Note: the PDK is modified. The flow below ran on IHP SG13G2 with a modified .lib file, in which the cells' delays, pin capacitances and power were randomly rescaled. The results are therefore not those of the original IHP SG13G2. The other PDK files (.lef, .gds, wire RC) are unchanged.

[config.mk]
export PLATFORM = ihp-sg13g2
export DESIGN_NAME = brush_stamper
export DESIGN_NICKNAME = d
export VERILOG_FILES = /design/src/rtl/brush_stamper.sv
export SDC_FILE = /design/constraint.sdc
export NUM_CORES = 1
export LEC_CHECK = 0
export ABC_AREA = 1
export BUFFER_PORTS_ARGS = -buffer_cell sg13g2_buf_1
export CAP_MARGIN = 20
export CELL_PAD_IN_SITES_DETAIL_PLACEMENT = 1
export CELL_PAD_IN_SITES_GLOBAL_PLACEMENT = 2
export CORE_MARGIN = 20
export CORE_UTILIZATION = 37
export DETAILED_ROUTE_END_ITERATION = 6
export HOLD_SLACK_MARGIN = 0.15
export LIB_FILES = /design/modified/sg13g2_stdcell_typ_1p20V_25C.lib
export PLACE_DENSITY_LB_ADDON = 0.1
export SKIP_LAST_GASP = 1
export SLEW_MARGIN = 40
export SYNTH_ARGS = -nofsm -noshare
export SYNTH_HDL_FRONTEND = slang
export SYNTH_SLANG_ARGS = --single-unit
[constraint.sdc]
create_clock -name clk_in -period 6.03 [get_ports clk_in]
set_clock_uncertainty 0.05 [all_clocks]
set_input_delay 0.603 -clock clk_in [delete_from_list [all_inputs] [get_ports clk_in]]
set_output_delay 0.603 -clock clk_in [all_outputs]
set_load 0.02 [all_outputs]
[src/rtl/brush_stamper.sv]
// brush_stamper: turns the cursor snapshot into a clipped square brush of
// frame-buffer writes, one candidate pixel per unstalled cycle, row-major.
// Each distinct pen-down snapshot {x, y, colour, width} is stamped once.

module brush_stamper #(
    parameter int H_ACTIVE = 640,
    parameter int V_ACTIVE = 480,
    parameter int COLOR_W  = 4,
    parameter int ADDR_W   = 19
) (
    input  logic               clk_in,
    input  logic               rst_in,
    input  logic               draw_in,
    input  logic [9:0]         cursor_loc_x,
    input  logic [8:0]         cursor_loc_y,
    input  logic [COLOR_W-1:0] cursor_color,
    input  logic [2:0]         stroke_width,
    input  logic               wr_ready_in,
    output logic               wr_valid_out,
    output logic [ADDR_W-1:0]  wr_addr_out,
    output logic [COLOR_W-1:0] wr_data_out,
    output logic               busy_out,
    output logic               stamp_done_out
);

    typedef enum logic {
        IDLE,
        STAMP
    } state_t;

    state_t              r_state;

    // Latched snapshot; doubles as the last-stamp record while r_recValid is set.
    logic [9:0]          r_x;
    logic [8:0]          r_y;
    logic [COLOR_W-1:0]  r_color;
    logic [2:0]          r_w;
    logic                r_recValid;

    // Iterator holds the next candidate offset; r_allIssued marks that the
    // final candidate has already been presented or skipped.
    logic signed [3:0]   r_dx;
    logic signed [3:0]   r_dy;
    logic                r_allIssued;

    logic                r_valid;
    logic [ADDR_W-1:0]   r_addr;
    logic [COLOR_W-1:0]  r_data;
    logic                r_busy;
    logic                r_done;

    logic                w_inIdle;
    logic [9:0]          w_curX;
    logic [8:0]          w_curY;
    logic signed [3:0]   w_wS;
    logic signed [3:0]   w_negW;
    logic signed [3:0]   w_candDx;
    logic signed [3:0]   w_candDy;
    logic signed [10:0]  w_px;
    logic signed [10:0]  w_py;
    logic                w_inBounds;
    logic [ADDR_W-1:0]   w_addr;
    logic                w_isLast;
    logic signed [3:0]   w_nextDx;
    logic signed [3:0]   w_nextDy;
    logic                w_snapChanged;
    logic                w_stall;

    // In IDLE the first candidate comes straight from the live cursor so the
    // first write is presented on the acceptance edge; in STAMP it comes from
    // the latched snapshot and iterator.
    assign w_inIdle   = (r_state == IDLE);
    assign w_curX     = w_inIdle ? cursor_loc_x : r_x;
    assign w_curY     = w_inIdle ? cursor_loc_y : r_y;
    assign w_wS       = $signed({1'b0, (w_inIdle ? stroke_width : r_w)});
    assign w_negW     = -w_wS;
    assign w_candDx   = w_inIdle ? w_negW : r_dx;
    assign w_candDy   = w_inIdle ? w_negW : r_dy;

    assign w_px       = $signed({1'b0, w_curX}) + $signed({{7{w_candDx[3]}}, w_candDx});
    assign w_py       = $signed({2'b00, w_curY}) + $signed({{7{w_candDy[3]}}, w_candDy});

    assign w_inBounds = !w_px[10] && !w_py[10]
                        && (int'(w_px) < H_ACTIVE) && (int'(w_py) < V_ACTIVE);
    assign w_addr     = ADDR_W'(w_py[9:0]) * ADDR_W'(H_ACTIVE) + ADDR_W'(w_px[9:0]);

    assign w_isLast   = (w_candDx == w_wS) && (w_candDy == w_wS);
    assign w_nextDx   = (w_candDx == w_wS) ? w_negW : w_candDx + 4'sd1;
    assign w_nextDy   = (w_candDx == w_wS) ? w_candDy + 4'sd1 : w_candDy;

    assign w_snapChanged = !r_recValid
                           || ({cursor_loc_x, cursor_loc_y, cursor_color, stroke_width}
                               != {r_x, r_y, r_color, r_w});
    assign w_stall    = r_valid && !wr_ready_in;

    // Stamp FSM: accept a new snapshot, walk the brush square, hold on back-pressure.
    always_ff @(posedge clk_in) begin
        if (rst_in) begin
            r_state     <= IDLE;
            r_x         <= '0;
            r_y         <= '0;
            r_color     <= '0;
            r_w         <= '0;
            r_recValid  <= 1'b0;
            r_dx        <= '0;
            r_dy        <= '0;
            r_allIssued <= 1'b0;
            r_valid     <= 1'b0;
            r_addr      <= '0;
            r_data      <= '0;
            r_busy      <= 1'b0;
            r_done      <= 1'b0;
        end else begin
            r_done <= 1'b0;
            case (r_state)
                IDLE: begin
                    if (!draw_in) begin
                        r_recValid <= 1'b0;
                    end else if (w_snapChanged) begin
                        r_x         <= cursor_loc_x;
                        r_y         <= cursor_loc_y;
                        r_color     <= cursor_color;
                        r_w         <= stroke_width;
                        r_recValid  <= 1'b1;
                        r_valid     <= w_inBounds;
                        r_addr      <= w_addr;
                        r_data      <= cursor_color;
                        r_dx        <= w_nextDx;
                        r_dy        <= w_nextDy;
                        r_allIssued <= w_isLast;
                        r_busy      <= 1'b1;
                        r_state     <= STAMP;
                    end
                end
                STAMP: begin
                    if (!w_stall) begin
                        if (r_allIssued) begin
                            r_valid <= 1'b0;
                            r_busy  <= 1'b0;
                            r_done  <= 1'b1;
                            r_state <= IDLE;
                        end else begin
                            r_valid     <= w_inBounds;
                            r_addr      <= w_addr;
                            r_dx        <= w_nextDx;
                            r_dy        <= w_nextDy;
                            r_allIssued <= w_isLast;
                        end
                    end
                end
                default: r_state <= IDLE;
            endcase
        end
    end

    assign wr_valid_out   = r_valid;
    assign wr_addr_out    = r_addr;
    assign wr_data_out    = r_data;
    assign busy_out       = r_busy;
    assign stamp_done_out = r_done;

endmodule

[ihp-sg13g2_excerpts/config.mk]
# Some lines of ihp-sg13g2/config.mk
# The design's config.mk overrides what is set with ?=.
export DONT_USE_CELLS += \
sg13g2_lgcp_1 \
sg13g2_sighold \
sg13g2_slgcp_1 \
sg13g2_dfrbp_2
export MIN_ROUTING_LAYER    ?= Metal2
export MAX_ROUTING_LAYER    ?= Metal5
[ihp-sg13g2_excerpts/tech.lef]
# Some lines of ihp-sg13g2/lef/sg13g2_tech.lef
LAYER Metal1
  TYPE ROUTING ;
  DIRECTION HORIZONTAL ;
  PITCH 0.42 ;
  WIDTH 0.16 ;
END Metal1
LAYER Metal2
  TYPE ROUTING ;
  DIRECTION VERTICAL ;
  PITCH 0.48 ;
  WIDTH 0.20 ;
END Metal2
LAYER Metal3
  TYPE ROUTING ;
  DIRECTION HORIZONTAL ;
  PITCH 0.42 ;
  WIDTH 0.20 ;
END Metal3
LAYER Metal4
  TYPE ROUTING ;
  DIRECTION VERTICAL ;
  PITCH 0.48 ;
  WIDTH 0.20 ;
END Metal4
LAYER Metal5
  TYPE ROUTING ;
  DIRECTION HORIZONTAL ;
  PITCH 0.42 ;
  WIDTH 0.20 ;
END Metal5
# Some lines of ihp-sg13g2/lef/sg13g2_stdcell.lef
SITE CoreSite
  CLASS CORE ;
  SIZE 0.48 BY 3.78 ;
END CoreSite
[ihp-sg13g2_excerpts/setRC.tcl]
# Some lines of ihp-sg13g2/setRC.tcl
# kohm/um and pF/um, for estimates until the routed wires are extracted.
set_layer_rc -layer Metal2 -resistance 2.53519E-03 -capacitance 1.69121E-04
set_layer_rc -layer Metal3 -resistance 1.54329E-03 -capacitance 1.82832E-04
set_layer_rc -layer Metal4 -resistance 6.31424E-04 -capacitance 1.66454E-04
set_layer_rc -layer Metal5 -resistance 6.84051E-04 -capacitance 8.57431E-05
set_wire_rc -signal -resistance 2.07259E-03 -capacitance 1.73072E-04
set_wire_rc -clock -resistance 2.48603E-03 -capacitance 1.44812E-04
[ihp-sg13g2_excerpts/modified/cells.lib]
/* modified .lib: these are not the original PDK's values */
/* Excerpt of the modified library that the flow read. Cells: for some kinds of gate, the type with
   the most instances after synthesis of the first run. It also covers part of the worst setup path
   after layout of the first run. Delay tables are given for some arcs of that path, cut to the rows
   and columns near its slews and loads. Of an arc's conditions, only those that set its delay on
   the path are kept. The other tables are samples, cut to their first index points. Everything else
   is left out. */
/* /design/modified/sg13g2_stdcell_typ_1p20V_25C.lib (modified) */
library (sg13g2_stdcell_typ_1p20V_25C) {
  delay_model : table_lookup;
  capacitive_load_unit (1,pf);
  leakage_power_unit : "1pW";
  time_unit : "1ns";
  voltage_unit : "1V";
  nom_voltage : 1.2;
  power_lut_template (POWER_7x7ds1) {
    variable_1 : input_transition_time;
    variable_2 : total_output_net_capacitance;
  }
  lu_table_template (TIMING_DELAY_7x7ds1) {
    variable_1 : input_net_transition;
    variable_2 : total_output_net_capacitance;
  }
  power_lut_template (passive_POWER_7x1ds1) {
    variable_1 : input_transition_time;
  }
  cell (sg13g2_a21oi_1) {
    area : 9.072;
    cell_leakage_power : 100.74;
    pin (Y) {
      direction : "output";
      function : "!((A1*A2)+B1)";
      max_capacitance : 0.3;
      timing () {
        related_pin : "A1";
        timing_sense : negative_unate;
        timing_type : combinational;
        cell_fall (TIMING_DELAY_7x7ds1) {
          index_1 ("0.0966, 0.174, 0.3294");
          index_2 ("0.001, 0.0234");
          values ( \
            "0.125598, 0.322605", \
            "0.158965, 0.390222", \
            "0.205189, 0.497306" \
          );
        }
      }
    }
    pin (A1) {
      direction : "input";
      capacitance : 0.00328517;
    }
    pin (A2) {
      direction : "input";
      capacitance : 0.00332394;
    }
    pin (B1) {
      direction : "input";
      capacitance : 0.00313734;
    }
  }
  cell (sg13g2_and2_1) {
    area : 9.072;
    cell_leakage_power : 100.455;
    pin (X) {
      direction : "output";
      function : "(A*B)";
      max_capacitance : 0.3;
      timing () {
        related_pin : "A";
        timing_sense : positive_unate;
        timing_type : combinational;
        cell_rise (TIMING_DELAY_7x7ds1) {
          index_1 ("0.0186, 0.0966, 0.174");
          index_2 ("0.001, 0.0234");
          values ( \
            "0.0735902, 0.149941", \
            "0.109321, 0.186752", \
            "0.132768, 0.211116" \
          );
        }
      }
    }
    pin (A) {
      direction : "input";
      capacitance : 0.00205947;
    }
    pin (B) {
      direction : "input";
      capacitance : 0.00205426;
    }
  }
  cell (sg13g2_buf_1) {
    area : 7.2576;
    cell_leakage_power : 59.5712;
    pin (X) {
      direction : "output";
      function : "A";
      max_capacitance : 0.3;
    }
    pin (A) {
      direction : "input";
      capacitance : 0.00244446;
    }
  }
  cell (sg13g2_buf_2) {
    area : 9.072;
    pin (X) {
      direction : "output";
      function : "A";
      max_capacitance : 0.6;
      timing () {
        related_pin : "A";
        timing_sense : positive_unate;
        timing_type : combinational;
        cell_rise (TIMING_DELAY_7x7ds1) {
          index_1 ("0.174, 0.3294");
          index_2 ("0.001, 0.0468");
          values ( \
            "0.124797, 0.201855", \
            "0.16196, 0.2435" \
          );
        }
      }
    }
    pin (A) {
      direction : "input";
      capacitance : 0.0028288;
    }
  }
  cell (sg13g2_dfrbpq_1) {
    area : 48.9888;
    cell_leakage_power : 536.042;
    pin (Q) {
      direction : "output";
      function : "IQ";
      max_capacitance : 0.3;
      timing () {
        related_pin : "CLK";
        timing_sense : non_unate;
        timing_type : rising_edge;
        cell_rise (TIMING_DELAY_7x7ds1) {
          index_1 ("0.0186, 0.0966");
          index_2 ("0.001, 0.0234");
          values ( \
            "0.192264, 0.272514", \
            "0.238476, 0.319433" \
          );
        }
      }
    }
    pin (CLK) {
      direction : "input";
      capacitance : 0.00271429;
      internal_power () {
        rise_power (passive_POWER_7x1ds1) {
          index_1 ("0.0186, 0.0966, 0.174");
          values ( \
            "0.0123724, 0.0119398, 0.0119693" \
          );
        }
      }
    }
    pin (D) {
      direction : "input";
      capacitance : 0.00139123;
    }
    pin (RESET_B) {
      direction : "input";
      capacitance : 0.00498493;
    }
    ff (IQ,IQN) {
      clear : "RESET_B'";
      clocked_on : "CLK";
      next_state : "D";
    }
  }
  cell (sg13g2_inv_1) {
    area : 5.4432;
    cell_leakage_power : 55.4428;
    pin (Y) {
      direction : "output";
      function : "!(A)";
      max_capacitance : 0.3;
      timing () {
        related_pin : "A";
        timing_sense : negative_unate;
        timing_type : combinational;
        cell_fall (TIMING_DELAY_7x7ds1) {
          index_1 ("0.0186, 0.0966, 0.174");
          index_2 ("0.001, 0.0234, 0.039");
          values ( \
            "0.0320129, 0.116159, 0.171639", \
            "0.0638916, 0.189739, 0.250326", \
            "0.0811549, 0.244551, 0.315837" \
          );
        }
      }
    }
    pin (A) {
      direction : "input";
      capacitance : 0.0029248;
    }
  }
  cell (sg13g2_nand2_1) {
    area : 7.2576;
    cell_leakage_power : 58.4968;
    pin (Y) {
      direction : "output";
      function : "!(A*B)";
      max_capacitance : 0.3;
    }
    pin (A) {
      direction : "input";
      capacitance : 0.00291479;
    }
    pin (B) {
      direction : "input";
      capacitance : 0.0030079;
    }
  }
  cell (sg13g2_nand2_2) {
    area : 10.8864;
    pin (Y) {
      direction : "output";
      function : "!(A*B)";
      max_capacitance : 0.6;
      timing () {
        related_pin : "A";
        timing_sense : negative_unate;
        timing_type : combinational;
        cell_rise (TIMING_DELAY_7x7ds1) {
          index_1 ("0.0966, 0.174");
          index_2 ("0.001, 0.0468");
          values ( \
            "0.0763849, 0.25353", \
            "0.0939306, 0.319407" \
          );
        }
      }
    }
    pin (A) {
      direction : "input";
      capacitance : 0.00564754;
    }
    pin (B) {
      direction : "input";
      capacitance : 0.00577026;
    }
  }
  cell (sg13g2_nor2_1) {
    area : 7.2576;
    cell_leakage_power : 75.4604;
    pin (Y) {
      direction : "output";
      function : "!(A+B)";
      max_capacitance : 0.3;
    }
    pin (A) {
      direction : "input";
      capacitance : 0.00246295;
    }
    pin (B) {
      direction : "input";
      capacitance : 0.00236444;
    }
  }
  cell (sg13g2_nor2b_2) {
    area : 12.7008;
    pin (Y) {
      direction : "output";
      function : "!(A+!B_N)";
      max_capacitance : 0.6;
      timing () {
        related_pin : "A";
        timing_sense : negative_unate;
        timing_type : combinational;
        cell_rise (TIMING_DELAY_7x7ds1) {
          index_1 ("0.0186, 0.0966, 0.174");
          index_2 ("0.001, 0.0468, 0.078");
          values ( \
            "0.0605221, 0.328828, 0.506471", \
            "0.101071, 0.398419, 0.576337", \
            "0.121555, 0.464569, 0.645025" \
          );
        }
      }
    }
    pin (A) {
      direction : "input";
      capacitance : 0.00459404;
    }
    pin (B_N) {
      direction : "input";
      capacitance : 0.00217118;
    }
  }
  cell (sg13g2_o21ai_1) {
    area : 9.072;
    cell_leakage_power : 72.1848;
    pin (Y) {
      direction : "output";
      function : "!((A1+A2)*B1)";
      max_capacitance : 0.3;
      timing () {
        related_pin : "B1";
        timing_sense : negative_unate;
        timing_type : combinational;
        when : "(!A1 * A2)";
        cell_rise (TIMING_DELAY_7x7ds1) {
          index_1 ("0.0186, 0.0966");
          index_2 ("0.001, 0.0234");
          values ( \
            "0.0500636, 0.198378", \
            "0.0954847, 0.281259" \
          );
        }
      }
      internal_power () {
        related_pin : "B1";
        rise_power (POWER_7x7ds1) {
          index_1 ("0.0186, 0.0966");
          index_2 ("0.001, 0.0234");
          values ( \
            "0.0019678, 0.00256453", \
            "0.00178959, 0.00229028" \
          );
        }
      }
    }
    pin (A1) {
      direction : "input";
      capacitance : 0.00293325;
    }
    pin (A2) {
      direction : "input";
      capacitance : 0.00290632;
    }
    pin (B1) {
      direction : "input";
      capacitance : 0.00279238;
    }
  }
  cell (sg13g2_or4_1) {
    area : 14.5152;
    cell_leakage_power : 78.1887;
    pin (X) {
      direction : "output";
      function : "(A+B+C+D)";
      max_capacitance : 0.3;
      timing () {
        related_pin : "A";
        timing_sense : positive_unate;
        timing_type : combinational;
        cell_rise (TIMING_DELAY_7x7ds1) {
          index_1 ("0.0186, 0.0966, 0.174");
          index_2 ("0.001, 0.0234");
          values ( \
            "0.120239, 0.2442", \
            "0.196921, 0.32061", \
            "0.24991, 0.375797" \
          );
        }
      }
    }
    pin (A) {
      direction : "input";
      capacitance : 0.00219967;
    }
    pin (B) {
      direction : "input";
      capacitance : 0.00212258;
    }
    pin (C) {
      direction : "input";
      capacitance : 0.00209473;
    }
    pin (D) {
      direction : "input";
      capacitance : 0.00202495;
    }
  }
  cell (sg13g2_tiehi) {
    area : 7.2576;
    cell_leakage_power : 48.1949;
    pin (L_HI) {
      direction : "output";
      function : "1";
    }
  }
  cell (sg13g2_xnor2_1) {
    area : 14.5152;
    cell_leakage_power : 97.3835;
    pin (Y) {
      direction : "output";
      function : "!(A^B)";
      max_capacitance : 0.3;
      timing () {
        related_pin : "A";
        timing_sense : positive_unate;
        timing_type : combinational;
        when : "B";
        cell_rise (TIMING_DELAY_7x7ds1) {
          index_1 ("0.0186, 0.0966, 0.174, 0.3294, 0.6408");
          index_2 ("0.001, 0.0234, 0.039");
          values ( \
            "0.133452, 0.257852, 0.337016", \
            "0.190155, 0.316358, 0.395911", \
            "0.228942, 0.357178, 0.437039", \
            "0.285002, 0.417289, 0.497191", \
            "0.362464, 0.507677, 0.587214" \
          );
        }
      }
      timing () {
        related_pin : "A";
        timing_sense : non_unate;
        timing_type : combinational;
        cell_rise (TIMING_DELAY_7x7ds1) {
          index_1 ("0.0186, 0.0966, 0.174, 0.3294, 0.6408");
          index_2 ("0.001, 0.0234");
          values ( \
            "0.0995449, 0.341139", \
            "0.149946, 0.400007", \
            "0.181256, 0.450852", \
            "0.22304, 0.540787", \
            "0.275733, 0.685322" \
          );
        }
      }
      internal_power () {
        related_pin : "B";
        rise_power (POWER_7x7ds1) {
          index_1 ("0.0186, 0.0966, 0.174");
          index_2 ("0.001, 0.0234");
          values ( \
            "0.00962514, 0.00958514", \
            "0.00921714, 0.0094079", \
            "0.00922389, 0.00942476" \
          );
        }
      }
    }
    pin (A) {
      direction : "input";
      capacitance : 0.004385;
    }
    pin (B) {
      direction : "input";
      capacitance : 0.00396888;
    }
  }
}
# results with the modified .lib
### After elaboration in Yosys (flattened, before gate mapping)

Cells that the tools add are included.

* add/sub/neg operators: 6
* bitwise logic cells: 1
* equal/unequal tests: 9
* multiplexer cells: 44
* multipliers: 1
* reductions and logical operators: 16
* order comparisons: 2

Operator list (count)
* two-way mux 19 bit: 4
* two-way mux 4 bit: 12
* case mux 19 bit (2 select lines): 1
* != test 26 bit: 1
* adder 19 x 10 -> 19 bit: 1
* two-way mux 1 bit: 18
* case mux 4 bit (2 select lines): 2
* multiplier 10 x 3 -> 12 bit (second input constant): 1
* adder 10 x 4 -> 11 bit: 1
* adder 11 x 4 -> 11 bit: 1
* less-than comparator 11 x 10 -> 1 bit (second input constant): 1
* less-than comparator 11 bit (second input constant): 1
* two-way mux 10 bit: 1
* two-way mux 9 bit: 1
* adder 4 x 2 -> 4 bit (second input constant): 2
* equality test 4 bit: 2
* case mux 1 bit (2 select lines): 4
* AND reduction 4 bit: 2
* != test 2 x 1 -> 1 bit (second input constant): 3
* != test 2 bit (second input constant): 3
* AND reduction 3 bit: 2
* logical AND 1 bit: 5
* zero test 1 bit: 4
* negator 3 -> 4 bit: 1
* 5 further kinds: 5

* bits in registers: 59
* word-level logic and storage cells: 92
* input bits: 30

### Longest topological paths before layout

Gate-level depths: netlist of the first run.

* depth after elaboration: 11
* gate-level depth with buffers: 32
* depth with buffers taken out: 30

### Worst setup path before layout of the first run

OpenSTA, ideal clock, no wires.

* kind: input to register
* start: in stroke_width[0]
* end: reg r_addr[17], in the netlist wr_addr_out[17]
* path slack: 0.821 ns
* data arrival time: 5.004 ns
* path buffers: 1
* cell stages on the path: 28
* path through: nand2_2 -> and2_1 -> buf_4 -> inv_2 -> o21ai_1 -> nand2_2 -> and2_2 -> xnor2_1 -> nand2_2 -> nand2_2 -> nand2_2 -> and3_1 -> nor2_2 -> nand2_2 -> nand2_2 -> xnor2_1 -> xnor2_1 -> nand2_2 -> a21oi_2 -> nor2b_2 -> nor2b_2 -> nor2_2 -> nor2b_2 -> xor2_1 -> nand2b_1 -> nand2_1 -> and3_1 -> nor2b_2

* longest elaborated chain between the ends: 9

Ends and longest elaborated chain
* start: declaration: line 17 `input logic [2:0] stroke_width,`
* two-way mux 3 bit: line 75 `assign w_wS = $signed({1'b0, (w_inIdle ? stroke_width : r_w)});`
* negator 3 -> 4 bit: line 76 `assign w_negW = -w_wS;`
* two-way mux 4 bit: line 78 `assign w_candDy = w_inIdle ? w_negW : r_dy;`
* adder 10 x 4 -> 11 bit: line 81 `assign w_py = $signed({2'b00, w_curY}) + $signed({{7{w_candDy[3]}}, w_candDy});`
* multiplier 10 x 3 -> 12 bit: line 85 `assign w_addr = ADDR_W'(w_py[9:0]) * ADDR_W'(H_ACTIVE) + ADDR_W'(w_px[9:0]);`
* adder 19 x 10 -> 19 bit: line 85
* two-way mux 19 bit, on equally long branches: line 137, 119
* two-way mux 19 bit, on equally long branches: line 136, 117
* case mux 19 bit (2 select lines): line 115 `case (r_state)`
* end signal: assignment: line 126 `r_addr <= w_addr;`
* end signal: assignment: line 144 `r_addr <= w_addr;`
* end: declaration: line 47 `logic [ADDR_W-1:0] r_addr;`

Parallel ways exist; a longest one is shown, timed or not. The select of a mux whose other input is x is not followed.
A chain may end at the register's enable or synchronous reset.

### Worst setup path in the final report of the first run

* start: reg r_state
* end: reg r_addr[18], in the netlist wr_addr_out[18]

* longest elaborated chain between the ends: 9

Ends and longest elaborated chain
* start: declaration: line 31 `state_t r_state;`
* start signal: assignment: line 99 `r_state <= IDLE;`
* start signal: assignment: line 132 `r_state <= STAMP;`
* start signal: assignment: line 141 `r_state <= IDLE;`
* two-way mux 3 bit: line 75
* negator 3 -> 4 bit: line 76
* two-way mux 4 bit: line 78
* adder 10 x 4 -> 11 bit: line 81
* multiplier 10 x 3 -> 12 bit: line 85
* adder 19 x 10 -> 19 bit: line 85
* two-way mux 19 bit, on equally long branches: line 137, 119
* two-way mux 19 bit, on equally long branches: line 136, 117
* case mux 19 bit (2 select lines): line 115

Parallel ways exist; a longest one is shown, timed or not. The select of a mux whose other input is x is not followed.

### Cells and area after synthesis of the first run, for the excerpt's cell types

Cells by type
* inv_1: count 83, area of all instances 451.8 sq um
* o21ai_1: count 81, area of all instances 734.8 sq um
* a21oi_1: count 70, area of all instances 635.0 sq um
* nand2_1: count 69, area of all instances 500.8 sq um
* dfrbpq_1: count 59, area of all instances 2890.3 sq um
* nor2_1: count 55, area of all instances 399.2 sq um
* xnor2_1: count 45, area of all instances 653.2 sq um
* buf_1: count 22, area of all instances 159.7 sq um
* and2_1: count 18, area of all instances 163.3 sq um
* nand2_2: count 13, area of all instances 141.5 sq um
* nor2b_2: count 8, area of all instances 101.6 sq um
* buf_2: count 2, area of all instances 18.1 sq um
* or4_1: count 1, area of all instances 14.5 sq um
* tiehi: count 1, area of all instances 7.3 sq um
* types not in the excerpt (20): count 114, area of all instances 1356.7 sq um
* total: count 641, area of all instances 8227.8 sq um

### Worst setup path after layout of the first run, arc by arc

Loads are pin plus wire capacitance. Wire resistance can move a delay away from a plain table lookup.

* kind: register to register
* launch clock arrival: 0.3285 ns

Arcs
* dfrbpq_1: timing arc CLK to Q, transitions rise to rise, input wire delay 0.0000 ns, slew at the input 0.0290 ns, fanout 2, load 0.0200 pF, arc delay 0.2662 ns
* inv_4: timing arc A to Y, transitions rise to fall, input wire delay 0.0005 ns, slew at the input 0.1090 ns, fanout 7, load 0.0450 pF, arc delay 0.1217 ns
* buf_2: timing arc A to X, transitions fall to fall, input wire delay 0.0004 ns, slew at the input 0.0920 ns, fanout 8, load 0.0443 pF, arc delay 0.1632 ns
* nand2_1: timing arc A to Y, transitions fall to rise, input wire delay 0.0003 ns, slew at the input 0.0859 ns, fanout 1, load 0.0032 pF, arc delay 0.0957 ns
* and2_1: timing arc A to X, transitions rise to rise, input wire delay 0.0000 ns, slew at the input 0.0718 ns, fanout 3, load 0.0154 pF, arc delay 0.1471 ns
* inv_1: timing arc A to Y, transitions rise to fall, input wire delay 0.0003 ns, slew at the input 0.0816 ns, fanout 2, load 0.0106 pF, arc delay 0.1083 ns
* o21ai_1: timing arc B1 to Y, transitions fall to rise, input wire delay 0.0001 ns, slew at the input 0.0798 ns, fanout 2, load 0.0115 pF, arc delay 0.1690 ns
* nand2_2: timing arc B to Y, transitions rise to fall, input wire delay 0.0001 ns, slew at the input 0.3037 ns, fanout 2, load 0.0071 pF, arc delay 0.2077 ns
* and2_2: timing arc A to X, transitions fall to fall, input wire delay 0.0000 ns, slew at the input 0.1273 ns, fanout 3, load 0.0133 pF, arc delay 0.1509 ns
* xnor2_1: timing arc B to Y, transitions fall to rise, input wire delay 0.0000 ns, slew at the input 0.0416 ns, fanout 2, load 0.0105 pF, arc delay 0.2068 ns
* nand2_2: timing arc B to Y, transitions rise to fall, input wire delay 0.0001 ns, slew at the input 0.2577 ns, fanout 1, load 0.0085 pF, arc delay 0.2042 ns
* nand2_2: timing arc A to Y, transitions fall to rise, input wire delay 0.0001 ns, slew at the input 0.1234 ns, fanout 2, load 0.0136 pF, arc delay 0.1355 ns
* [6 not listed]
* a21oi_2: timing arc A1 to Y, transitions fall to rise, input wire delay 0.0001 ns, slew at the input 0.1852 ns, fanout 1, load 0.0075 pF, arc delay 0.1902 ns
* xnor2_1: timing arc A to Y, transitions rise to rise, input wire delay 0.0001 ns, slew at the input 0.1262 ns, fanout 1, load 0.0034 pF, arc delay 0.2184 ns
* buf_2: timing arc A to X, transitions rise to rise, input wire delay 0.0000 ns, slew at the input 0.1743 ns, fanout 3, load 0.0158 pF, arc delay 0.1496 ns
* xnor2_1: timing arc A to Y, transitions rise to rise, input wire delay 0.0003 ns, slew at the input 0.0505 ns, fanout 2, load 0.0107 pF, arc delay 0.2264 ns
* xnor2_1: timing arc A to Y, transitions rise to rise, input wire delay 0.0002 ns, slew at the input 0.2140 ns, fanout 2, load 0.0087 pF, arc delay 0.2887 ns
* nor2_2: timing arc A to Y, transitions rise to fall, input wire delay 0.0001 ns, slew at the input 0.2190 ns, fanout 1, load 0.0051 pF, arc delay 0.1578 ns
* nor2b_2: timing arc A to Y, transitions fall to rise, input wire delay 0.0000 ns, slew at the input 0.1034 ns, fanout 2, load 0.0110 pF, arc delay 0.1685 ns
* nor2b_2: timing arc A to Y, transitions rise to fall, input wire delay 0.0001 ns, slew at the input 0.1456 ns, fanout 1, load 0.0062 pF, arc delay 0.1121 ns
* nor2b_2: timing arc A to Y, transitions fall to rise, input wire delay 0.0001 ns, slew at the input 0.0762 ns, fanout 3, load 0.0135 pF, arc delay 0.1695 ns
* xnor2_1: timing arc A to Y, transitions rise to rise, input wire delay 0.0001 ns, slew at the input 0.1554 ns, fanout 2, load 0.0085 pF, arc delay 0.2628 ns
* a21oi_1: timing arc A1 to Y, transitions rise to fall, input wire delay 0.0001 ns, slew at the input 0.1963 ns, fanout 1, load 0.0051 pF, arc delay 0.2096 ns
* nor2_2: timing arc B to Y, transitions fall to rise, input wire delay 0.0000 ns, slew at the input 0.1459 ns, fanout 1, load 0.0031 pF, arc delay 0.1317 ns

* data arrival time: 5.5632 ns
* required time: 6.1416 ns
* path slack: 0.5784 ns

# results with the modified .lib
==> flow_results.org, run 1 <==
** Clock tree
- Number of buffers added by the clock tree synthesis step :: 17
- After clock tree synthesis, the flow added hold-fix buffers numbering 0.
- Clk sinks :: 59
- The longest clock path from root to sink contains 2 buffers.
- Clock-pin slew was measured on the worst setup and hold paths at around 30 ps.
- Clock tree from TritonCTS :: built
- In this run the number of H-tree levels came out at 4.
- Insertion delay of the later-clocked pin in the worst-skew pair :: 330 ps
- Clock Root Buffer :: buf_8

** Placed design
- Placed Instance Area :: between 9000 and 10000 um2
- Half-perimeter wire length after detailed placement :: 15710 um
- The congestion estimate from routability-driven global placement came to 0.5094.
- # port buffers :: 55
- Placed Cells :: 774

** Detailed routing
- Final wirelength :: 19170 um
- Once detail routing completed, the nets flagged for antenna violations numbered 0.
- Via count normalized by instance count :: about 5.4
- Before antenna repair, the detailed router went through 4 iterations.
- Average wire per cell in the routed design :: 23.69 um
- For this block, the via count after detailed routing is 4389.
- Detailed Route Iter0 Violations :: 125
- In the routed design, unresolved DRC markers number 0.

** STA
- Top achievable clock speed :: 183.4 MHz
- Slew at the pin closest to its max-slew limit :: 581.1 ps
- The max-fanout violation count is 1.
- Number of failing hold endpoints at the final stage :: 0
- Number of failing setup endpoints in the final timing report :: 0
- Final-layout setup total negative slack :: 0 ps
- In this run the tightest slew margin relative to its limit is 0.7682.
- In the finished design, the share of the clock period the worst path needs comes to 0.9041.
- The final-report max-slew violation count came to 0.
- For the finished layout, the period the worst path requires is 5452 ps.

** Pwr
- IR analysis of the VDD net gives a maximum drop of 8.162 mV.
- For this design the static power due to leakage is 0.5460 uW.
- Power per cell area :: between 200 and 250 nW/um2

** Worst setup path
- For this run, the slowest stage of the critical path takes 290 ps.
- The most critical setup path has its endpoint at wr_addr_out[18]$_SDFFE_PP0P_.
- Delay-heaviest family, CP :: simple AND/OR/NAND/NOR gates
- Worst reg2reg startpoint :: r_state$_SDFF_PP0_
- Required time of the worst setup path :: 6140 ps
- Depth of the critical timing path with buffers and inverters included :: 29
- Cell type with the highest occurrence count on the critical path :: nand2_2
- The setup path with the least slack is of type reg2reg.
- Worst setup SP type :: flip-flop
- Counting cells, the worst reg-to-reg path comes to 29.
- At the worst endpoint, the arrival time is roughly 5600 ps.
- The endpoint identified for the worst register-to-register timing path is wr_addr_out[18]$_SDFFE_PP0P_.
- The worst register-to-register path has a setup slack of 580 ps.
- The worst setup path is captured at a flip-flop.
- In this run the worst path has a maximum fanout of 8.
- Together, buffers and inverters on the worst path number 4.
- Critical path origin :: r_state$_SDFF_PP0_
- Slowest stage cell, crit path :: xnor2_1

** Global route
- Largest net degree at the start of global routing :: 17
- Antenna violations before repair :: 0
- In the global route stage, overall resource usage came out at 0.07398.
- The first global-routing pass estimated 30210 um of wire.
- Global-route congestion overflow total :: 0
- Number of global-route vias before repair :: 4691

** Cells and area
- Summing all non-filler instances in the final layout gives an area of 10040 um2.
- After the last flow step, the layout net total stands at 836.
- Of the cells placed in the final design, the portion with a size suffix greater than 1 is 0.07787.
- Leaving out fill and tap cells, the most frequent cells in the layout are buf_1, inv_1, o21ai_1.
- Leaving out fill and tap cells, the most frequent cell in the layout is buf_1.
- Ant. Diodes :: 0
- Area grow syn2layout :: 22.07%
- Finished Layout Cells :: between 800 and 900

** Logic synthesis
- For this run, the number of Yosys warnings is 1.
- The share of synthesized area in the top cell type comes to 0.3513.
- Counting flops and latches in the post-synthesis netlist gives about 60.
- In this run the mean area of a mapped cell was 12.84 um2.
- Part of the Yosys area used for sequential elements :: 0.3513
- The synthesized netlist contains 34 unique library cells.
- Synthesis handed over a netlist of 641 instances.
- Synth area leader :: dfrbpq_1
- Most common flop cell mapped by yosys :: dfrbpq_1
- Top post-synthesis cells by area :: dfrbpq_1, o21ai_1, xnor2_1
- Combined area of all synthesized cells :: around 8200 um2

** Die
- Starting Density :: 0.3850
- Area of the core :: 21370 um2
- The die is 189.1 um tall.
- In this run the horizontal extent of the chip is 189.1 um.
- Tap cells :: 0
- The die covers 35770 um2.
- Placement Rows :: 38
- # IOs :: 56

** Flow run
- Max-cap check violation count :: 0

** Status
- The final reports fail on max-fanout violations.
- Run status :: complete, but fails checks

** Worst hold path
- Worst hold path type :: reg2reg
## power breakdown
part | switching, uW | internal, uW | total (uW)
Sequential | 23.8 | 692 | 716
Combinational | 415 | 374 | 789
Clock | 164 | 377 | 542
## Yosys cell counts, types with 13 or more instances
library cell and n:
nand2b_1 18, dfrbpq_1 59, nand2_2 13, a21oi_1 70, nor2_1 55, xnor2_1 45
a22oi_1 13, buf_1 22, xor2_1 21, inv_1 83, nand2_1 69, and2_1 18
and3_1 15, o21ai_1 81
## cell families after synthesis
logic type / share of synthesized area
simple gates: 0.2448
buf+inv: 0.08777
compound gates: 0.1988
xor+xnor: 0.1164
flops: 0.3513
other cells: 0.0008821
## cell type report
| class | instances | area [um2] |
|---|---|---|
| Clock buffer | 22 | 794.7 |
| Fill cell | 1635 | 11330 |
| Inverter | 85 | 469.9 |
| Multi-Input combinational cell | 469 | 4614 |
| Sequential cell | 59 | 2890 |
| Tie cell | 59 | 428.2 |
| Timing Repair Buffer | 115 | 847.3 |
## flip-flops by register name, indices dropped and copies added (netlist names)
name	cells
busy_out	1
r_allIssued	1
r_dx	4
r_dy	4
r_recValid	1
r_state	1
r_w	3
r_x	10
r_y	9
stamp_done_out	1
wr_addr_out	19
wr_data_out	4
wr_valid_out	1
## metal layers
| layer | global-route usage | wire length (um) |
|---|---|---|
| Metal3 | 0.1201 | 8706 |
| Metal4 | 0 | 173 |
| Metal5 | 0 | 0 |
| Metal2 | 0.1829 | 10290 |
## worst min path at each step
stage | start | endpoint | slack, ps | cells after the start
after floorplan | r_dx[1]$_SDFFE_PP0P_ | r_dx[1]$_SDFFE_PP0P_ | 350 | 2
after global placement | busy_out$_SDFFE_PP0P_ | busy_out$_SDFFE_PP0P_ | 420 | 2
after detailed placement | r_dx[1]$_SDFFE_PP0P_ | r_dx[1]$_SDFFE_PP0P_ | 410 | 2
after CTS | r_dx[1]$_SDFFE_PP0P_ | r_dx[1]$_SDFFE_PP0P_ | 420 | 2
after global routing | r_dx[1]$_SDFFE_PP0P_ | r_dx[1]$_SDFFE_PP0P_ | 450 | 2
final | r_dx[1]$_SDFFE_PP0P_ | r_dx[1]$_SDFFE_PP0P_ | 410 | 2
## metrics by stage
step / util / hold slack [ps] / total power [uW] / setup slack, ps
after floorplan: - / 351.1 / 1319 / 820.9
after global placement: 0.4277 / 419.0 / 1466 / 278.2
after detailed placement: 0.4277 / 406.5 / 1480 / 28.73
after CTS: 0.4649 / 421.0 / 2029 / 204.7
after global routing: 0.4699 / 454.6 / 2182 / -22.20
final: 0.4699 / 412.0 / 2047 / 578.4
## timing repair
action / in CTS / in global routing
setup buffers: 0 / 13
resized for setup: 0 / 2
hold endpoints to repair: 0 / 0
setup endpoints to repair: 0 / 3
## worst reg2reg max path: cells and delay by family (launching register included)
family,cells,stage delay (ps)
AOI/OAI and AO/OA,3,570
buffers and inverters,4,540
xor gates and xnor gates,5,1210
and+or+nand+nor,17,2660
DFF,1,270
Power figures use the tool's default switching activity.
==> inputs of run 2 (changes only) <==
Settings changed: CAP_MARGIN 20 to default, CORE_MARGIN 20 to 22.
# results with the modified .lib
==> run 2 against run 1 <==
The flow still finishes with violations (max-fanout violations). Clock-buffer cell count stayed put. Via count down 0.48%. Worst hold slack better by 14 ps. Global-route usage is 0.41 points lower. Power is 0.46% lower. Largest power group unchanged. Highest routed layer unchanged.
==> flow_results.org, run 2 (synthesis gave the netlist of run 1 again) <==
** Pwr
- Power Internal :: 1436 uW
- Of the total power, combinational logic draws 0.381.
- Dividing total power by cell area gives a power density of 203.2 nW/um2.
- Portion of total power attributed to sequential cells :: 0.352
- Of the total power, the clock network draws 0.267.
- IR analysis of the VDD net gives a maximum drop of 2.488 mV.
- Of the total power, the share spent switching nets is 0.2950.
- The analysis attributes to net switching a power of 601.1 uW.
- Leakage component of the power :: 0.5778 uW

** STA
- The max-fanout violation count came to 1.
- The final-report max-slew violation count came to 0.
- Top achievable clock speed :: 177.5 MHz
- Subtracting the final worst setup slack from the clock period gives 5634 ps.
- In the final timing run, aggregate negative setup slack is 0 ps.
- Headroom to the max-slew limit came out at 0.7260.
- The number of hold violations in the final report is 0.
- Final period utilization :: 0.9344
- Slew at the pin closest to its max-slew limit :: 687.1 ps
- Number of failing setup endpoints in the final timing report :: 0

** Global route
- Largest net degree at the start of global routing :: 17
- In the global route stage, overall resource usage came out at 0.06991.
- Global-route congestion overflow total :: 0
- Global-route wire length before repair :: 29020 um
- The number of global-route vias before repair was approximately 4700.
- Antenna violations before repair :: 0

** Cells and area
- Core occupancy in the finished layout :: 0.4570
- The repair_antennas step left the layout with diodes totalling 0.
- Final Net Count :: 832
- Summing all non-filler instances in the final layout gives an area of about 10000 um2.
- The library cell used most frequently in the layout, excluding fill and tap cells, is buf_1.
- The register with the most flip-flops in the layout has 19 of them.
- Multi-input combinational cell area :: 4625 um2
- Proportion of layout cells with a drive suffix above 1 :: 0.08075
- The layout has 1651 filler cells.
- Sequential cell area :: approximately 2900 um2
- Leaving out fill and tap cells, the most frequent cells in the layout are buf_1, inv_1, o21ai_1.
- Area grow syn2layout :: 21.83%

** Clock tree
- CTS built an H-tree with a depth of 4.
- Max clock buf depth :: 2
- TritonCTS built the clock tree.
- Clock Root Buffer :: buf_8
- Clock tree synthesis inserted a total of 17 buffers.
- Buffers inserted to repair hold after CTS numbered 0.
- Insertion delay of the later-clocked pin in the worst-skew pair :: 330 ps
- For this design, the sink count on the clock tree is between 50 and 60.
- Clock slew at the register clock pins of the worst setup and hold paths :: 30 ps

** Detailed routing
- Detailed Route Iter0 Violations :: 130
- Routed Antenna Nets :: 0
- Detailed routing inserted a total of 4368 vias.
- Via count normalized by instance count :: 5.426
- Final wirelength :: 18780 um
- Average wire per cell in the routed design :: 23.33 um
- After detailed routing, the number of remaining DRC violations is 0.
- Drt first pass iters :: 4

** Die
- The floorplan has 39 rows.
- The flow inserted 0 tap cells.
- The die covers 37300 um2.
- # IOs :: 56
- Vertical extent of the die :: 193.1 um
- Area of the core :: 21940 um2
- For this configuration, the core starts out at a cell density of 0.3751.
- Horizontal extent of the die :: about 190 um

** Worst setup path
- At the worst endpoint, the required time is roughly 6200 ps.
- The critical path in this run is classified as reg2reg.
- The slowest stage of the critical path belongs to the cell xnor2_1.
- The worst setup path is captured at a flip-flop.
- For this run, the slowest stage of the critical path takes 310 ps.
- Arrival time reported for the critical path endpoint :: 5760 ps
- Worst setup SP type :: flip-flop
- Of all nets on the critical path, the largest fanout is 8.
- The most numerous cell type found on the critical path is nand2_2.

** Placed design
- After legalization and detailed placement, the total HPWL measured approximately 15000 um.
- Final weighted congestion of routability-driven global placement :: around 0.52
- Input and output buffers added on the ports amount to 55.
- Once placement finished, the instance area stood at 9087 um2.

** Status
- The final reports fail on max-fanout violations.
- Run status :: complete, but fails checks

** Flow run
- Across the run, the number of max-cap violations was 0.

** Worst hold path
- The min-delay analysis places its worst path in the category reg2reg.
run 2: cell count changes in the layout (fill, tap and decap cells not counted):
cell / change
nand2_2: +1
nor2_2: +2
dfrbpq_1: -1
buf_2: -2
nand2_1: -1
nor2_1: -2
dfrbpq_2: +1
buf_1: -2
run 2: repair_timing:
item                                    in CTS  in global routing
endpoints found under the setup margin       0                  4
resized for setup                            0                  6
setup buffers                                0                 16
hold endpoints to repair                     0                  0
run 2: path summary, 6_finish.rpt:
path / start / slack [ps] / to / cells after the start
setup / recovery: r_state$_SDFF_PP0_ / 400 / wr_addr_out[17]$_SDFFE_PP0P_ / 29
hold / removal: busy_out$_SDFFE_PP0P_ / 430 / busy_out$_SDFFE_PP0P_ / 2
setup reg to reg: r_state$_SDFF_PP0_ / 400 / wr_addr_out[17]$_SDFFE_PP0P_ / 29
hold reg to reg: busy_out$_SDFFE_PP0P_ / 430 / busy_out$_SDFFE_PP0P_ / 2
run 2: worst max-delay path: cells and delay by family, from the launching register on:
family	cells	cell delay [ps]
buffers and inverters	2	270
DFF	1	290
xor gates and xnor gates	5	1360
AOI/OAI and AO/OA	1	190
and+or+nand+nor	21	3330
run 2: power by group through the flow:
stage	clock [uW]	sequential (uW)	combinational (uW)
after floorplan	0	741	578
after global placement	0	722	734
after detailed placement	0	723	749
after CTS	556	718	752
after global routing	575	722	871
final	545	716	776
run 2: metal layers:
| layer | up-vias | global-route usage | wire [um] |
|---|---|---|---|
| Metal5 | - | 0 | 0 |
| Metal3 | 17 | 0.1155 | 8449 |
| Metal2 | 1949 | 0.1702 | 10120 |
| Metal4 | 0 | 0 | 220 |
| Metal1 | 2402 | - | - |
run 2: cell type report:
cell class / count / area share
Multi-Input combinational cell: 469 / 0.4614
Sequential cell: 59 / 0.2885
Tie cell: 59 / 0.04271
Timing Repair Buffer: 111 / 0.08127
Inverter: 85 / 0.04688
Clock buffer: 22 / 0.07928
run 2: through the flow:
stage	total power, uW	cells	hold WS, ps	worst slack (ps)
floorplan	1319	699	351.1	820.9
global placement	1456	767	409.7	256.0
detailed placement	1472	767	409.2	-7.154
CTS	2026	789	423.7	20.78
global route	2168	805	463.8	-45.63
finish	2037	805	426.0	395.8
==> inputs of run 3 (changes only) <==
Settings changed: REMOVE_ABC_BUFFERS from default to 1.
# results with the modified .lib
==> run 3 against run 2 <==
The run still ends with max-fanout violations unresolved. First-iteration DRC count rose by 23%. Utilization increased by 0.76 points. Die area unchanged. Critical endpoint unchanged.
==> flow_results.org, run 3 (synthesis gave the netlist of run 1 again) <==
** Clock tree
- In this run the number of H-tree levels came out at 4.
- After clock tree synthesis, the clock-pin slew on the worst setup and hold paths is 30 ps.
- For this design, the sink count on the clock tree is 59.
- In this run the deepest clock path goes through 2 buffers.
- Hold_buf cts :: 0
- Clock tree from TritonCTS :: built
- Number of buffers added by the clock tree synthesis step :: 17
- The later pin in the worst-skew pair is clocked with a latency of 330 ps.
- Clock Root Buffer :: buf_8

** Placed design
- Routability-driven placement finished with a final weighted congestion of 0.5201.
- Placed Instance Area :: 9101 um2
- Buffers placed on the I/O ports in this run total 55.
- Setup WS pre-CTS :: -63.65 ps
- Placed Cells :: between 700 and 800
- Half-perimeter wire length after detailed placement :: 15960 um

** Worst setup path
- Worst-path fanout max :: 8
- In this design, the largest share of critical-path delay is due to simple AND/OR/NAND/NOR gates.
- Slowest stage delay, CP :: around 300 ps
- For the worst setup path, the data required time is 6160 ps.
- In this run the critical register-to-register path is captured at wr_addr_out[17]$_SDFFE_PP0P_.
- Slowest stage cell, crit path :: dfrbpq_2
- Depth of the worst register-to-register path :: 33
- The critical path contains buffers and inverters numbering 5 combined.
- STA classifies the critical path endpoint as a flip-flop.
- The worst register-to-register path has a setup slack of between 400 and 500 ps.
- Category of the most critical setup path :: reg2reg
- The worst register-to-register path begins at r_state$_SDFF_PP0_.
- The worst setup path is launched from a flip-flop.
- Arrival time reported for the critical path endpoint :: 5670 ps

** Die
- Vertical extent of the die :: 193.1 um
- The die is between 150 and 200 um wide.
- The total area inside the core boundary comes to 21940 um2.
- Pin placement for this block handled 56 I/O pins.
- Tap cells :: 0
- Die area :: about 37000 um2
- Placement Rows :: 39
- For this configuration, the core starts out at a cell density of 0.3751.

** Detailed routing
- Routed Antenna Nets :: 0
- Average wire per cell in the routed design :: 23.61 um
- Number of vias in the routed layout :: 4480
- Summed over all layers, the routed wires come to 19480 um.
- Detailed Route Iter0 Violations :: 160
- In the routed layout, each cell is associated on average with a via count of 5.430.
- The pre-antenna-repair detailed-routing pass consisted of 4 iterations.
- Number of remaining DRC errors :: 0

** STA
- Min Tclk post-route :: 5540 ps
- Top achievable clock speed :: around 180 MHz
- Final worst setup slack :: 489.6 ps
- Final-layout setup total negative slack :: 0 ps
- Slew at the pin closest to its max-slew limit :: between 600 and 700 ps
- Setup violations remaining at the end of the flow were counted as 0.
- The worst pin sits at a relative slew slack of 0.7336.
- Max-fanout violation count :: 1
- Of the available clock period, the critical path in the final layout requires 0.9188.
- The number of hold violations in the final report came to 0.
- Final count of pins violating max slew :: 0

** Worst hold path
- Worst hold path type :: in2reg
- Worst hold path stage count :: 2
- Hold path startpoint :: rst_in
- Sink of the worst hold path :: busy_out$_SDFFE_PP0P_

** Global route
- The global routing stage identified its most utilized layer as Metal2.
- In the global route stage, Metal3 resource usage came out at 0.1189.
- GR Util All Layers :: 0.07297
- For this run, global-route usage on Metal4 was measured as 0.002196.
- The number of antenna violations at the first check in global routing came to 0.
- Entering global routing, the biggest net connects 17 pins.
- Global-route wire length before repair :: between 30000 and 40000 um
- The number of global-route vias before repair was about 4800.
- Metal2 Track Usage GR :: 0.1777
- Global-route congestion overflow total :: 0

** Cells and area
- Counting the fill cells in the layout gives between 1500 and 2000.
- Final Net Count :: 852
- Area grow syn2layout :: 23.86%
- The repair_antennas step left the layout with diodes totalling 0.
- Max FFs per register :: 19
- Top library cells by usage in the layout, fill and taps aside :: buf_1, inv_1, o21ai_1
- The count of cells in the finished layout, fillers not included, comes to 825.
- The finished cells cover 10190 um2.
- In the final layout, the share of cells above drive strength 1 is 0.08606.
- Most common cell after layout, fill and taps aside :: buf_1

** Flow run
- Max-cap check violation count :: 0

** Pwr
- In this run the power density over the cells is 205.6 nW/um2.
- Worst-case vdd ir drop :: 2.298 mV
- Leakage component of the power :: 0.5705 uW
- Summing internal, switching and leakage power gives 2095 uW.

** Status
- Violations in the final reports :: max-fanout violations
- The run finished, with violations left.
[run 3: cell count changes in the layout (fill, tap and decap cells not counted)]
cell | before | now
buf_1 | 106 | 122
buf_2 | 10 | 13
a21oi_1 | 69 | 68
a21oi_2 | 2 | 3
buf_4 | 0 | 1
nor2_1 | 53 | 52
nor2_2 | 10 | 11
[run 3: area by class of cell]
cell class | count | area (um2) | share of cell area
Clock buffer | 22 | 794.7 | 0.07798
Timing Repair Buffer | 131 | 972.5 | 0.09542
Inverter | 85 | 469.9 | 0.04611
Multi-Input combinational cell | 469 | 4634 | 0.4547
Tie cell | 59 | 428.2 | 0.04202
Sequential cell | 59 | 2892 | 0.2838
[run 3: what timing repair did]
item,CTS,global route
endpoints found under the hold margin,0,0
gates cloned,0,0
resized for setup,0,9
setup buffers,3,31
setup endpoints to repair,2,5
pin swaps,2,16
[run 3: worst reg2reg max path: cells and delay by family, from the launching register on]
kind                      cells  stage delay [ps]
buffers and inverters         5              610
and+or+nand+nor              25             3690
DFF                           1              300
xor gates and xnor gates      3              740
[run 3: per-layer routing]
| metal | up-vias | wire (um) | share of wire |
|---|---|---|---|
| Metal1 | 2439 | - | - |
| Metal2 | 1989 | 10540 | 0.54 |
| Metal3 | 52 | 8524 | 0.44 |
| Metal5 | - | 0 | 0 |
| Metal4 | 0 | 419 | 0.022 |
[run 3: worst max path at each step]
stage	end	cells past startpoint	slack [ps]	startpoint
after floorplan	wr_valid_out$_SDFFE_PP0P_	14	-2020	cursor_loc_x[9]
after global placement	wr_addr_out[17]$_SDFFE_PP0P_	26	260	stroke_width[1]
after detailed placement	wr_addr_out[17]$_SDFFE_PP0P_	28	-60	r_state$_SDFF_PP0_
after CTS	wr_addr_out[17]$_SDFFE_PP0P_	29	80	r_state$_SDFF_PP0_
after global routing	wr_addr_out[11]$_SDFFE_PP0P_	35	-30	r_state$_SDFF_PP0_
final	wr_addr_out[17]$_SDFFE_PP0P_	33	490	r_state$_SDFF_PP0_
[run 3: metrics by stage]
stage	utilization	hold WS, ps
6_report	0.4646	431.8
3_5_place_dp	0.4149	418.5
5_1_grt	0.4646	435.6
3_3_place_gp	0.4149	408.6
4_1_cts	0.4522	422.4
2_1_floorplan	-	351.1
[run 3: power by group]
group | switching (uW) | internal [uW]
combinational | 434 | 401
sequential | 24.8 | 692
clock | 165 | 377
